### config.mk
export PLATFORM = ihp-sg13g2
export DESIGN_NAME = game_timebase_ctrl_flat
export DESIGN_NICKNAME = d
export VERILOG_FILES = /design/src/rtl/game_timebase_ctrl_if.sv /design/src/rtl/game_timebase_ctrl.sv /design/src/flat_wrapper.sv
export SDC_FILE = /design/constraint.sdc
export NUM_CORES = 1
export LEC_CHECK = 0
export BUFFER_PORTS_ARGS = -buffer_cell sg13g2_buf_4
export CELL_PAD_IN_SITES_DETAIL_PLACEMENT = 1
export CELL_PAD_IN_SITES_GLOBAL_PLACEMENT = 2
export CORE_MARGIN = 22
export CORE_UTILIZATION = 42
export CTS_CLUSTER_SIZE = 6
export DETAILED_ROUTE_END_ITERATION = 16
export GPL_TIMING_DRIVEN = 0
export PLACE_DENSITY_LB_ADDON = 0.1
export SYNTH_ARGS = -nofsm -noshare
export SYNTH_HDL_FRONTEND = slang
export SYNTH_SLANG_ARGS = --single-unit
### constraint.sdc
create_clock -name clk -period 2.75 [get_ports clk]
set_input_delay 0.825 -clock clk [delete_from_list [all_inputs] [get_ports clk]]
set_output_delay 0.825 -clock clk [all_outputs]
set_load 0.1 [all_outputs]
### src/rtl/game_timebase_ctrl_if.sv
// Control and status bundle between the game logic and the timebase controller.
// The master side drives start/pause/level; the controller (slave) drives the strobes and phase status.
interface game_timebase_ctrl_if;
  logic       start;
  logic       pause;
  logic [1:0] level;
  logic       scan_tick;
  logic       sec_tick;
  logic       mole_tick;
  logic [1:0] state;
  logic [7:0] secs_left;
  logic       round_done;

  modport master (
    output start, pause, level,
    input  scan_tick, sec_tick, mole_tick, state, secs_left, round_done
  );

  modport slave (
    input  start, pause, level,
    output scan_tick, sec_tick, mole_tick, state, secs_left, round_done
  );
endinterface

### src/rtl/game_timebase_ctrl.sv
// Single-clock timebase for the whack-a-mole game: clock-enable strobes (scan, second, mole)
// plus the IDLE -> READY -> PLAY -> OVER phase sequencer with a seconds-remaining counter.
module game_timebase_ctrl #(
  parameter int unsigned TICK_DIV      = 50_000_000,
  parameter int unsigned SCAN_DIV      = 50_000,
  parameter int unsigned MOLE_BASE_DIV = 25_000_000,
  parameter int unsigned READY_SECS    = 3,
  parameter int unsigned ROUND_SECS    = 60
) (
  input  logic                 clk,
  input  logic                 rst_n,
  game_timebase_ctrl_if.slave  bus
);

  typedef enum logic [1:0] {
    IDLE  = 2'd0,
    READY = 2'd1,
    PLAY  = 2'd2,
    OVER  = 2'd3
  } state_e;

  state_e      state_q;
  logic [7:0]  secs_q;
  logic        round_done_q;
  logic [31:0] scan_cnt;
  logic [31:0] sec_cnt;
  logic [31:0] mole_cnt;

  logic [31:0] mole_lim;
  logic        sec_run;
  logic        mole_run;
  logic        scan_tick;
  logic        sec_tick;
  logic        mole_tick;

  // Strobes are decoded from registered counters/state, gated by the live pause level.
  always_comb begin
    // NOTE: every signal assigned here gets a default first, so no latch can be inferred.
    mole_lim  = 32'(MOLE_BASE_DIV) >> bus.level;
    sec_run   = 1'b0;
    mole_run  = 1'b0;
    scan_tick = 1'b0;
    sec_tick  = 1'b0;
    mole_tick = 1'b0;

    sec_run   = ((state_q == READY) || (state_q == PLAY)) && !bus.pause;
    mole_run  = (state_q == PLAY) && !bus.pause;
    scan_tick = (scan_cnt == 32'(SCAN_DIV - 1));
    sec_tick  = sec_run && (sec_cnt == 32'(TICK_DIV - 1));
    // >= so that a level increase mid-count fires on the very next evaluation.
    mole_tick = mole_run && (mole_cnt >= (mole_lim - 32'd1));
  end

  // Display scan prescaler is free-running in every state.
  always_ff @(posedge clk or negedge rst_n) begin
    if (!rst_n) begin
      scan_cnt <= '0;
    end else begin
      // NOTE: sequential state uses non-blocking assignments so every flop samples pre-edge values.
      scan_cnt <= scan_tick ? '0 : scan_cnt + 32'd1;
    end
  end

  always_ff @(posedge clk or negedge rst_n) begin
    if (!rst_n) begin
      state_q      <= IDLE;
      secs_q       <= '0;
      round_done_q <= 1'b0;
      sec_cnt      <= '0;
      mole_cnt     <= '0;
    end else begin
      round_done_q <= 1'b0;

      if (sec_run)  sec_cnt  <= sec_tick  ? '0 : sec_cnt  + 32'd1;
      if (mole_run) mole_cnt <= mole_tick ? '0 : mole_cnt + 32'd1;

      // Phase changes below override the counter updates above where they clear them.
      unique case (state_q)
        IDLE, OVER: begin
          if (bus.start) begin
            state_q <= READY;
            secs_q  <= 8'(READY_SECS);
            sec_cnt <= '0;
          end
        end
        READY: begin
          if (sec_tick) begin
            if (secs_q == 8'd1) begin
              state_q  <= PLAY;
              secs_q   <= 8'(ROUND_SECS);
              sec_cnt  <= '0;
              mole_cnt <= '0;
            end else begin
              secs_q <= secs_q - 8'd1;
            end
          end
        end
        PLAY: begin
          if (sec_tick) begin
            if (secs_q == 8'd1) begin
              state_q      <= OVER;
              secs_q       <= '0;
              round_done_q <= 1'b1;
            end else begin
              secs_q <= secs_q - 8'd1;
            end
          end
        end
        default: state_q <= IDLE;
      endcase
    end
  end

  assign bus.scan_tick  = scan_tick;
  assign bus.sec_tick   = sec_tick;
  assign bus.mole_tick  = mole_tick;
  assign bus.state      = state_q;
  assign bus.secs_left  = secs_q;
  assign bus.round_done = round_done_q;

endmodule
### src/flat_wrapper.sv
// flat-port wrapper written by rule: the top's interface ports become plain ports
module game_timebase_ctrl_flat 
#(
  parameter int unsigned TICK_DIV      = 50_000_000,
  parameter int unsigned SCAN_DIV      = 50_000,
  parameter int unsigned MOLE_BASE_DIV = 25_000_000,
  parameter int unsigned READY_SECS    = 3,
  parameter int unsigned ROUND_SECS    = 60
)
  (clk, rst_n, bus_start, bus_pause, bus_level, bus_scan_tick, bus_sec_tick, bus_mole_tick, bus_state, bus_secs_left, bus_round_done);
  game_timebase_ctrl_if bus_i ();
  input  logic clk;
  input  logic rst_n;
  input wire logic [$bits(bus_i.start)-1:0] bus_start;
  input wire logic [$bits(bus_i.pause)-1:0] bus_pause;
  input wire logic [$bits(bus_i.level)-1:0] bus_level;
  output wire logic [$bits(bus_i.scan_tick)-1:0] bus_scan_tick;
  output wire logic [$bits(bus_i.sec_tick)-1:0] bus_sec_tick;
  output wire logic [$bits(bus_i.mole_tick)-1:0] bus_mole_tick;
  output wire logic [$bits(bus_i.state)-1:0] bus_state;
  output wire logic [$bits(bus_i.secs_left)-1:0] bus_secs_left;
  output wire logic [$bits(bus_i.round_done)-1:0] bus_round_done;
  assign bus_i.start = bus_start;
  assign bus_i.pause = bus_pause;
  assign bus_i.level = bus_level;
  assign bus_scan_tick = bus_i.scan_tick;
  assign bus_sec_tick = bus_i.sec_tick;
  assign bus_mole_tick = bus_i.mole_tick;
  assign bus_state = bus_i.state;
  assign bus_secs_left = bus_i.secs_left;
  assign bus_round_done = bus_i.round_done;
  game_timebase_ctrl #(.TICK_DIV(TICK_DIV), .SCAN_DIV(SCAN_DIV), .MOLE_BASE_DIV(MOLE_BASE_DIV), .READY_SECS(READY_SECS), .ROUND_SECS(ROUND_SECS)) u_core (.clk(clk), .rst_n(rst_n), .bus(bus_i));
endmodule
-- Yosys cells after proc, flatten, opt, wreduce, memory -nomap -nowiden
Cells that the tools add are included.
- add/sub/neg operators: 5
- order comparisons: 1
- eq/ne operators: 11
- shifts and indexed selects: 1
- muxes and demuxes: 27
- reductions and logical operators: 10
- operators with widths (kind ; number):
    two-way mux 32 bit ; 11
    adder 32 x 1 -> 32 bit, second input constant ; 3
    one-hot mux 32 bit (2 select lines) ; 1
    two-way mux 8 bit ; 5
    == test 32 x 16 -> 1 bit, second input constant ; 1
    == test 32 x 26 -> 1 bit, second input constant ; 1
    greater-or-equal comparator 32 bit ; 1
    right shift 25 x 2 -> 32 bit, first input constant ; 1
    subtractor 32 x 1 -> 32 bit, second input constant ; 1
    one-hot mux 8 bit (3 select lines) ; 1
    two-way mux 2 bit ; 5
    == test 8 x 1 -> 1 bit, second input constant ; 1
    subtractor 8 x 1 -> 8 bit, second input constant ; 1
    != test 2 bit, second input constant ; 3
    one-hot mux 2 bit (3 select lines) ; 1
    AND reduction 5 bit ; 1
    == test 2 bit, second input constant ; 2
    logical AND 1 bit ; 4
    != test 2 x 1 -> 1 bit, second input constant ; 2
    two-way mux 1 bit ; 3
    AND reduction 3 bit ; 1
    == test 2 x 1 -> 1 bit, second input constant ; 1
    logical NOT 2 bit ; 1
    OR reduction 2 bit ; 1
    other kinds (2) ; 2
- register bits: 107
- bits of input ports: 6
- word-level logic and storage cells: 61

-- Longest topological paths before layout
Gate-level depths: netlist (run 1).
- depth in word-level cells: 9
- gate-level depth with buffers: 10

-- Least setup slack after synthesis (run 1)
No wires, ideal clock.
- path kind: register to output
- start point: register u_core.scan_cnt[17]
- end point: output port bus_scan_tick
- arrival: 2.029 ns
- path slack: -0.104 ns
- cell stages (with the launch flop): 5
- path buffers: 1
- cell sequence: dfrbpq_1 buf_1 nor4_1 nand4_1 nor4_1
- word-level cells in the longest chain between the ends: 1
- ends and longest elaborated chain (what ; line ; source):
    start: declaration ; game_timebase_ctrl.sv:25 ; logic [31:0] scan_cnt;
    start signal: assignment ; game_timebase_ctrl.sv:60 ; scan_cnt <= scan_tick ? '0 : scan_cnt + 32'd1;
    == test 32 x 16 -> 1 bit ; game_timebase_ctrl.sv:48 ; scan_tick = (scan_cnt == 32'(SCAN_DIV - 1));
    end: declaration ; flat_wrapper.sv:17 ; output wire logic [$bits(bus_i.scan_tick)-1:0] bus_scan_tick;
No other way between the ends.

-- Final worst setup path (run 1)
- start point: input port bus_level[1]
- end point: output port bus_mole_tick
- word-level cells in the longest chain between the ends: 4
- ends and longest elaborated chain (what ; line ; source):
    start: declaration ; flat_wrapper.sv:16 ; input wire logic [$bits(bus_i.level)-1:0] bus_level;
    right shift 25 x 2 -> 32 bit ; game_timebase_ctrl.sv:39 ; mole_lim = 32'(MOLE_BASE_DIV) >> bus.level;
    subtractor 32 x 1 -> 32 bit ; game_timebase_ctrl.sv:51 ; mole_tick = mole_run && (mole_cnt >= (mole_lim - 32'd1));
    greater-or-equal comparator 32 bit ; game_timebase_ctrl.sv:51 ;
    logical AND 1 bit ; game_timebase_ctrl.sv:51 ;
    end: declaration ; flat_wrapper.sv:19 ; output wire logic [$bits(bus_i.mole_tick)-1:0] bus_mole_tick;
No other way between the ends.

==> out/qor.csv, run 1 <==
stage,metric,value,unit
routing,via count,4524,
synthesis,most frequent cells after synthesis,"dfrbpq_1 (107), nor2_1 (65), xnor2_1 (48)",
finish,Non-Filler Instances,707,
power,Flop pwr share,59.5,%
finish,area grow syn2layout,20.21,%
setup_path,"delay-heaviest family, CP",buffers and inverters,
synthesis,XOR/XNOR share of the synthesized area,12.72,%
synthesis,post-synthesis simple-gate area fraction,26.17,%
clocking,clock transition at the registers of the reported paths,0.03,ns
setup_path,crit path cell chain,buf_16 -> buf_1 -> nor2b_1 -> nor4_2 -> a21o_1 -> buf_1 -> buf_1 -> a221oi_1 -> a22oi_1 -> buf_2 -> buf_16 -> buf_16,
synthesis,main combinational cell family by area after synthesis,simple AND/OR/NAND/NOR gates,
power,Power Internal,3.216,mW
timing,final hold slack,0.2719,ns
timing,clock skew,0.005198,ns
global_route,GRT Overall Usage,7.255,%
power,Peak VDD IR,10270,uV
power,Logic pwr share,6.0,%
floorplanning,I/O pin count,20,
setup_path,crit path DAT,1.97,ns
global_route,Metal4 GRT Util,0.2381,%
synthesis,Mapped Avg Cell Area,17.00,um^2
placed_design,cell area after placement,10520,um^2
global_route,busiest grt layer,Metal2,
global_route,initial antenna violation count,0,
finish,fin nets,710,
synthesis,"area leader, netlist",dfrbpq_1,
timing,"Slew Viols, Final",0,
finish,Finished Core Util,51.67,%
routing,1st-iter DRT viols,200,
placed_design,Post-DP HPWL,13750,um
clocking,H-tree depth,4,
routing,DRC violation count after routing,0,
synthesis,Yosys cell types,29,
power,"Power, Total",3.865,mW
timing,max-fanout violation count,1,
clocking,clock root buffer,buf_8,
global_route,Metal3 GRT Util,10.57,%
clocking,Max clock buf depth,2,
timing,Final setup viols,1,
outcome,violated checks,"max-fanout violations, negative setup slack",
synthesis,Netlist Area Pre-Place,10040,um^2
min_path,Hold Path Stages,1,
min_path,min-delay src,u_core.mole_cnt[27]$_DFF_PN0_,
finish,Final Instance Area,12070,um^2
power,pwr dens,320.1,nW/um^2
global_route,largest net degree at the start of global routing,17,
power,switching share of power,16.77,%
floorplanning,DIE HEIGHT,198.6,um
placed_design,pre-CTS setup slack,-0.5845,ns
routing,Antenna Nets Post-Route,0,
setup_path,reg2reg setup slack,0.41,ns
power,Switching Power,0.6483,mW
setup_path,type of origin of the critical path,input pin,
timing,TNS Setup,-0.04391,ns
setup_path,cells on worst reg2reg path,22,
floorplanning,Site Rows,40,
timing,PnR worst setup slack,-0.04391,ns
clocking,TritonCTS Buffers,17,
timing,Slew Limit Headroom,84.04,%
min_path,WHS Endpoint,u_core.mole_cnt[27]$_DFF_PN0_,
setup_path,Reg-to-Reg End,u_core.mole_cnt[24]$_DFF_PN0_,
routing,vias per cell,6.399,
outcome,status,"finished, violations left",
setup_path,CP endpoint kind,output port,
floorplanning,chip width,198.6,um
synthesis,Synth area leaders,"dfrbpq_1 (52%), xnor2_1 (6.9%), xor2_1 (5.8%)",
timing,min cycle time layout,2.794,ns
min_path,worst min-delay path category,reg2reg,
timing,Least-Margin Pin Slew,0.4003,ns
global_route,Metal2 usage,19.24,%
setup_path,Reg2Reg Launch Point,u_core.mole_cnt[0]$_DFF_PN0_,
synthesis,mux cell area share after synthesis,0.3613,%
timing,"Hold Vio Cnt, Final",0,
setup_path,critical path startpoint,bus_level[1],
setup_path,Buf/Inv on CP,7,
setup_path,Levels on crit path,12,
clocking,clock tree sinks,107,
clocking,cts hold-fix bufs,0,
finish,Sequential cell area,5242,um^2
synthesis,top cell type's share of synthesized area,52.19,%
floorplanning,initial core utilization,42.98,%
synthesis,post-synthesis compound-gate area fraction,4.334,%
synthesis,Yosys reg bits,107,
floorplanning,Die ar.,39460,um^2
setup_path,Setup CP Type,in2out,
finish,share of layout cells above drive strength 1,10.04,%
synthesis,dominant cell by count in the synthesized netlist,dfrbpq_1,
synthesis,Post-synth top flop,dfrbpq_1,
power,Clk pwr share,34.5,%
finish,Inserted Diodes,0,
setup_path,Critical Path Fanout Max,7,
clocking,CTS tree,done,
finish,area of the multi-input gates,4498,um^2
timing,RSZ-0062 raised after global routing,yes,
power,leak pwr,719.6,nW
routing,routed len/inst,28.68,um
placed_design,placed cells,638,
global_route,first-pass GRT wire length,32880,um
setup_path,CP max stage delay,0.15,ns
floorplanning,n_taps,0,
timing,Tcrit/Tclk final,101.6,%
synthesis,Mapped Cells,591,
routing,DRT Pass-1 Iters,4,
global_route,vias in the first global route,4876,
setup_path,slowest CP cell,a21o_1,
flow_run,max cap viols,0,
synthesis,yosys warns,1,
clocking,worst skew pair latency,0.30,ns
floorplanning,core box area,23370,um^2
global_route,Overflow after GRT,0,
routing,drt total wl,20280,um
synthesis,post-synthesis sequential area ratio,52.19,%
placed_design,IO buf count,16,
placed_design,GPL Wtd Cong,0.4789,
synthesis,Syn Nets,597,
setup_path,Worst Path Required,1.93,ns
finish,Fill cells,1497,
timing,fmax,0.3579,GHz
## power groups by stage
stage          Sequential [mW]  Clock [mW]  Combinational (mW)
2_1_floorplan             2.29           0               0.147
3_3_place_gp              2.31           0               0.190
6_report                  2.30        1.33               0.232
4_1_cts                   2.30        1.36               0.224
3_5_place_dp              2.31           0               0.208
5_1_grt                   2.31        1.42               0.258
## logic make-up after synthesis
family,Yosys count
AND/OR/NAND/NOR,289
flip-flops,107
XOR/XNOR,88
buffers and inverters,64
AO/OA/AOI/OAI,41
multiplexers,2
## how the worst max path moves through the flow
stage | end | slack (ns)
after CTS | bus_mole_tick | 0.002
after global placement | bus_mole_tick | -0.39
final | bus_mole_tick | -0.04
after detailed placement | bus_mole_tick | -0.58
after global routing | bus_mole_tick | -0.12
after floorplan | bus_mole_tick | 0.02
## layout make-up
class	instances	area share, %
Clock inverter	5	0.2254
Inverter	26	1.172
Clock buffer	17	6.206
Sequential cell	107	43.41
Multi-Input combinational cell	420	37.25
Buffer	38	3.907
Timing Repair Buffer	94	7.829
## routing by layer
metal,vias up,share of wire [%],wire length [um]
Metal2,2115,56,11390
Metal3,79,41,8250
Metal4,0,3.2,643
Metal5,-,0,0
Metal1,2330,-,-
## sequential cells by signal, summed over array words and instances, names as in the netlist
name,count
u_core.sec_cnt,32
u_core.scan_cnt,32
u_core.bus.round_done,1
u_core.bus.state,2
u_core.bus.secs_left,8
u_core.mole_cnt,32
## placed cells by master, fill, tap and decap left out, types with 4 or more instances in the layout
cell type	n
nor3_2	11
nor2b_1	8
and3_1	11
a21o_1	4
nor2_1	64
and4_1	6
buf_16	24
xor2_1	40
nand4_1	23
a221oi_1	8
nor3_1	36
xnor2_1	48
and2_1	18
inv_1	31
nand2_1	45
nor4_1	12
dfrbpq_1	107
a21oi_1	9
nand2b_1	5
buf_4	15
buf_1	100
buf_2	7
o21ai_1	16
nand3_1	33
nor4_2	5
## worst register-to-register path, delay by kind of cell, from the launching register on
family,cells,stage delay (ns)
simple gates,3,0.43
buf+inv,16,1.28
compound gates,3,0.34
flops,1,0.17
## timing repair
item,CTS,global route
endpoints found under the setup margin,1,8
cloned,0,0
pin swaps,12,12
setup buffers,50,17
gates resized for setup,39,13
Note: power is estimated with default switching activity, not from simulation.
==> inputs of run 2 (changes only) <==
--- a/config.mk
+++ b/config.mk
@@ -8,12 +8,14 @@
 export BUFFER_PORTS_ARGS = -buffer_cell sg13g2_buf_4
 export CELL_PAD_IN_SITES_DETAIL_PLACEMENT = 1
 export CELL_PAD_IN_SITES_GLOBAL_PLACEMENT = 2
+export CORE_ASPECT_RATIO = 1.4
 export CORE_MARGIN = 22
-export CORE_UTILIZATION = 42
+export CORE_UTILIZATION = 46
 export CTS_CLUSTER_SIZE = 6
 export DETAILED_ROUTE_END_ITERATION = 16
 export GPL_TIMING_DRIVEN = 0
 export PLACE_DENSITY_LB_ADDON = 0.1
+export SLEW_MARGIN = 20
 export SYNTH_ARGS = -nofsm -noshare
 export SYNTH_HDL_FRONTEND = slang
 export SYNTH_SLANG_ARGS = --single-unit
==> constraint.sdc (replaced) <==
create_clock -name clk -period 3.25 [get_ports clk]
set_input_delay 0.975 -clock clk [delete_from_list [all_inputs] [get_ports clk]]
set_output_delay 0.975 -clock clk [all_outputs]
set_load 0.1 [all_outputs]
==> run 2 against run 1 <==
Compared with the run above:
- non-clock buffer count fell by 25
- critical path depth is 1 lower
- worst setup slack gained 0.13 ns
- critical endpoint unchanged
- power decreased by 16%
- the run ends with max-fanout violations unresolved
- utilization up 2.1 points
- clock-buffer cell count stayed put
- sequential share of layout area increased by 1.5 points
- worst hold slack about the same
- clock power fell by 16%
- via count is 3.5% lower
- combinational power fell by 21%
==> out/qor.csv, run 2 (synthesized netlist as in run 1, its figures left out) <==
stage,metric,value,unit,change
global_route,Metal2 usage,19.89,%,+0.65 points
clocking,clock root buffer,buf_8,,
floorplanning,Die ar.,36960,um^2,-6.3%
timing,PnR worst setup slack,0.08969,ns,+0.1336 ns
finish,Final Instance Area,11670,um^2,-3.4%
finish,Inserted Diodes,0,,unchanged
clocking,TritonCTS Buffers,17,,unchanged
outcome,violated checks,max-fanout violations,,
timing,"Hold Vio Cnt, Final",0,,unchanged
clocking,clock tree sinks,107,,unchanged
setup_path,slowest CP cell,a221oi_1,,
routing,routed len/inst,27.48,um,-4.2%
placed_design,GPL Wtd Cong,0.4627,,-3.4%
timing,min cycle time layout,3.160,ns,
timing,Slew Limit Headroom,76.05,%,-8.0 points
routing,1st-iter DRT viols,165,,-18%
setup_path,CP endpoint kind,output port,,
clocking,CTS tree,done,,
routing,WL Metal4,393,um,-39%
routing,Antenna Nets Post-Route,0,,unchanged
timing,Final setup viols,0,,-1
finish,area grow syn2layout,16.17,%,
global_route,Metal3 GRT Util,9.791,%,-0.78 points
clocking,cts hold-fix bufs,0,,unchanged
setup_path,reg2reg setup slack,0.83,ns,+0.42 ns
finish,biggest regs,"u_core.mole_cnt x32, u_core.scan_cnt x32, u_core.sec_cnt x32",,
setup_path,Reg2Reg Launch Point,u_core.mole_cnt[0]$_DFF_PN0_,,
timing,fmax,0.3164,GHz,
power,Flop pwr share,59.9,%,+0.4 points
routing,drt total wl,18740,um,-7.6%
timing,clock skew,0.007059,ns,+0.001861 ns
finish,"commonest non-fill, non-tap cell in the layout",dfrbpq_1,,
setup_path,cells on worst reg2reg path,25,,+14%
finish,share of layout cells above drive strength 1,8.944,%,-1.1 points
clocking,Max clock buf depth,2,,unchanged
power,Switching Power,0.5289,mW,-18%
finish,fin nets,685,,-3.5%
finish,Finished Core Util,53.77,%,+2.1 points
min_path,WHS Endpoint,u_core.mole_cnt[28]$_DFF_PN0_,,
floorplanning,n_taps,0,,unchanged
routing,length of routed Metal3 wiring,7170,um,-13%
routing,Metal2 WL,11180,um,-1.8%
setup_path,Setup CP Type,in2out,,
setup_path,crit path DAT,2.19,ns,+0.22 ns
setup_path,CP most frequent cell,buf_8,,
min_path,Hold Path Stages,1,,unchanged
placed_design,Post-DP HPWL,13630,um,-0.93%
floorplanning,DIE HEIGHT,218.8,um,+10%
power,leak pwr,641.4,nW,-11%
global_route,first-pass GRT wire length,30590,um,-6.9%
finish,Sequential cell area,5242,um^2,unchanged
min_path,min-delay src,u_core.mole_cnt[28]$_DFF_PN0_,,
power,Clk pwr share,34.4,%,about the same
power,switching share of power,16.32,%,-0.45 points
setup_path,Reg-to-Reg End,u_core.mole_cnt[17]$_DFF_PN0_,,
routing,via count,4366,,-3.5%
power,pwr dens,277.7,nW/um^2,-13%
finish,area of the multi-input gates,4449,um^2,-1.1%
setup_path,type of origin of the critical path,input pin,,
floorplanning,Site Rows,46,,+15%
global_route,initial antenna violation count,0,,unchanged
global_route,GRT Overall Usage,7.156,%,-0.099 points
global_route,vias in the first global route,4716,,-3.3%
placed_design,pre-CTS setup slack,-0.3874,ns,+0.1970 ns
global_route,Metal4 GRT Util,0.1461,%,-0.092 points
timing,"Slew Viols, Final",0,,unchanged
floorplanning,chip width,168.9,um,-15%
setup_path,"delay-heaviest family, CP",buffers and inverters,,
routing,DRT Pass-1 Iters,4,,unchanged
placed_design,IO buf count,16,,unchanged
timing,max-fanout violation count,1,,unchanged
setup_path,Critical Path Fanout Max,8,,+1
power,"Power, Total",3.240,mW,-16%
routing,DRC violation count after routing,0,,unchanged
setup_path,Buf/Inv on CP,7,,unchanged
setup_path,crit path cell chain,buf_4 -> buf_8 -> buf_4 -> o21ai_1 -> nand3_1 -> a221oi_1 -> a22oi_1 -> buf_2 -> buf_8 -> buf_8 -> buf_16,,
placed_design,cell area after placement,10500,um^2,-0.16%
global_route,largest net degree at the start of global routing,17,,unchanged
outcome,status,"finished, violations left",,
clocking,H-tree depth,4,,unchanged
setup_path,CP max stage delay,0.21,ns,+0.06 ns
finish,Fill cells,1366,,-8.8%
global_route,busiest grt layer,Metal2,,
timing,Least-Margin Pin Slew,0.6004,ns,+0.2001 ns
setup_path,Worst Path Required,2.27,ns,+0.34 ns
floorplanning,initial core utilization,46.29,%,+3.3 points
min_path,worst min-delay path category,reg2reg,,
clocking,worst skew pair latency,0.30,ns,about the same
timing,final hold slack,0.2724,ns,+0.0004770 ns
power,Peak VDD IR,12850,uV,+25%
routing,vias per cell,6.402,,about the same
clocking,clock transition at the registers of the reported paths,0.03,ns,about the same
flow_run,max cap viols,0,,unchanged
timing,Tcrit/Tclk final,97.24,%,
finish,most frequent cells in the layout,"dfrbpq_1 (107), buf_1 (78), nor2_1 (64)",,
power,Logic pwr share,5.7,%,-0.3 points
floorplanning,I/O pin count,20,,unchanged
power,Power Internal,2.711,mW,-16%
global_route,Overflow after GRT,0,,unchanged
floorplanning,core box area,21700,um^2,-7.1%
[run 2: cell count changes in the layout (fill, tap and decap cells not counted), moves of 3 or more]
cell / previous run / this run
buf_2: 7 / 4
buf_8: 3 / 8
buf_1: 100 / 78
buf_16: 24 / 17
[run 2: worst max path at each step]
stage / start / to / cells after the start
after floorplan: bus_level[1] / bus_mole_tick / 8
final: bus_level[0] / bus_mole_tick / 11
after detailed placement: bus_level[1] / bus_mole_tick / 11
after CTS: bus_level[0] / bus_mole_tick / 12
after global placement: bus_level[1] / bus_mole_tick / 9
after global routing: bus_level[0] / bus_mole_tick / 11
[run 2: per-stage QoR]
stage	TNS, ns	std cells
global placement	-0.2321	607
detailed placement	-0.3874	638
floorplan	0	591
CTS	0	682
global route	-0.001920	682
finish	0	682
[run 2: final cells by class]
type	instances	area share, %
sequential	107	44.92
clock buffer	17	6.422
multi-input combinational	420	38.13
timing repair buffer	69	6.049
clock inverter	5	0.2332
buffer	38	3.032
inverter	26	1.213
[run 2: worst register-to-register path: cells and delay by family (launching register included)]
family	cells	stage delay, ns
compound gates	3	0.33
buf+inv	19	1.42
flops	1	0.17
simple gates	3	0.38
[run 2: timing repair]
item / in CTS / in global routing
endpoints found under the setup margin: 1 / 8
gates resized for setup: 14 / 19
gates cloned: 0 / 0
setup buffers: 22 / 5
pin swaps: 3 / 8
[run 2: layer usage]
layer | vias up | share of wire (%)
Metal1 | 2270 | -
Metal2 | 2034 | 60
Metal3 | 62 | 38
Metal4 | 0 | 2.1
Metal5 | - | 0
[run 2: power by group through the flow]
stage / Sequential [mW] / Combinational (mW) / Clock (mW)
2_1_floorplan: 1.94 / 0.124 / 0
3_3_place_gp: 1.95 / 0.161 / 0
3_5_place_dp: 1.96 / 0.176 / 0
4_1_cts: 1.94 / 0.182 / 1.14
5_1_grt: 1.95 / 0.204 / 1.18
6_report: 1.94 / 0.184 / 1.12
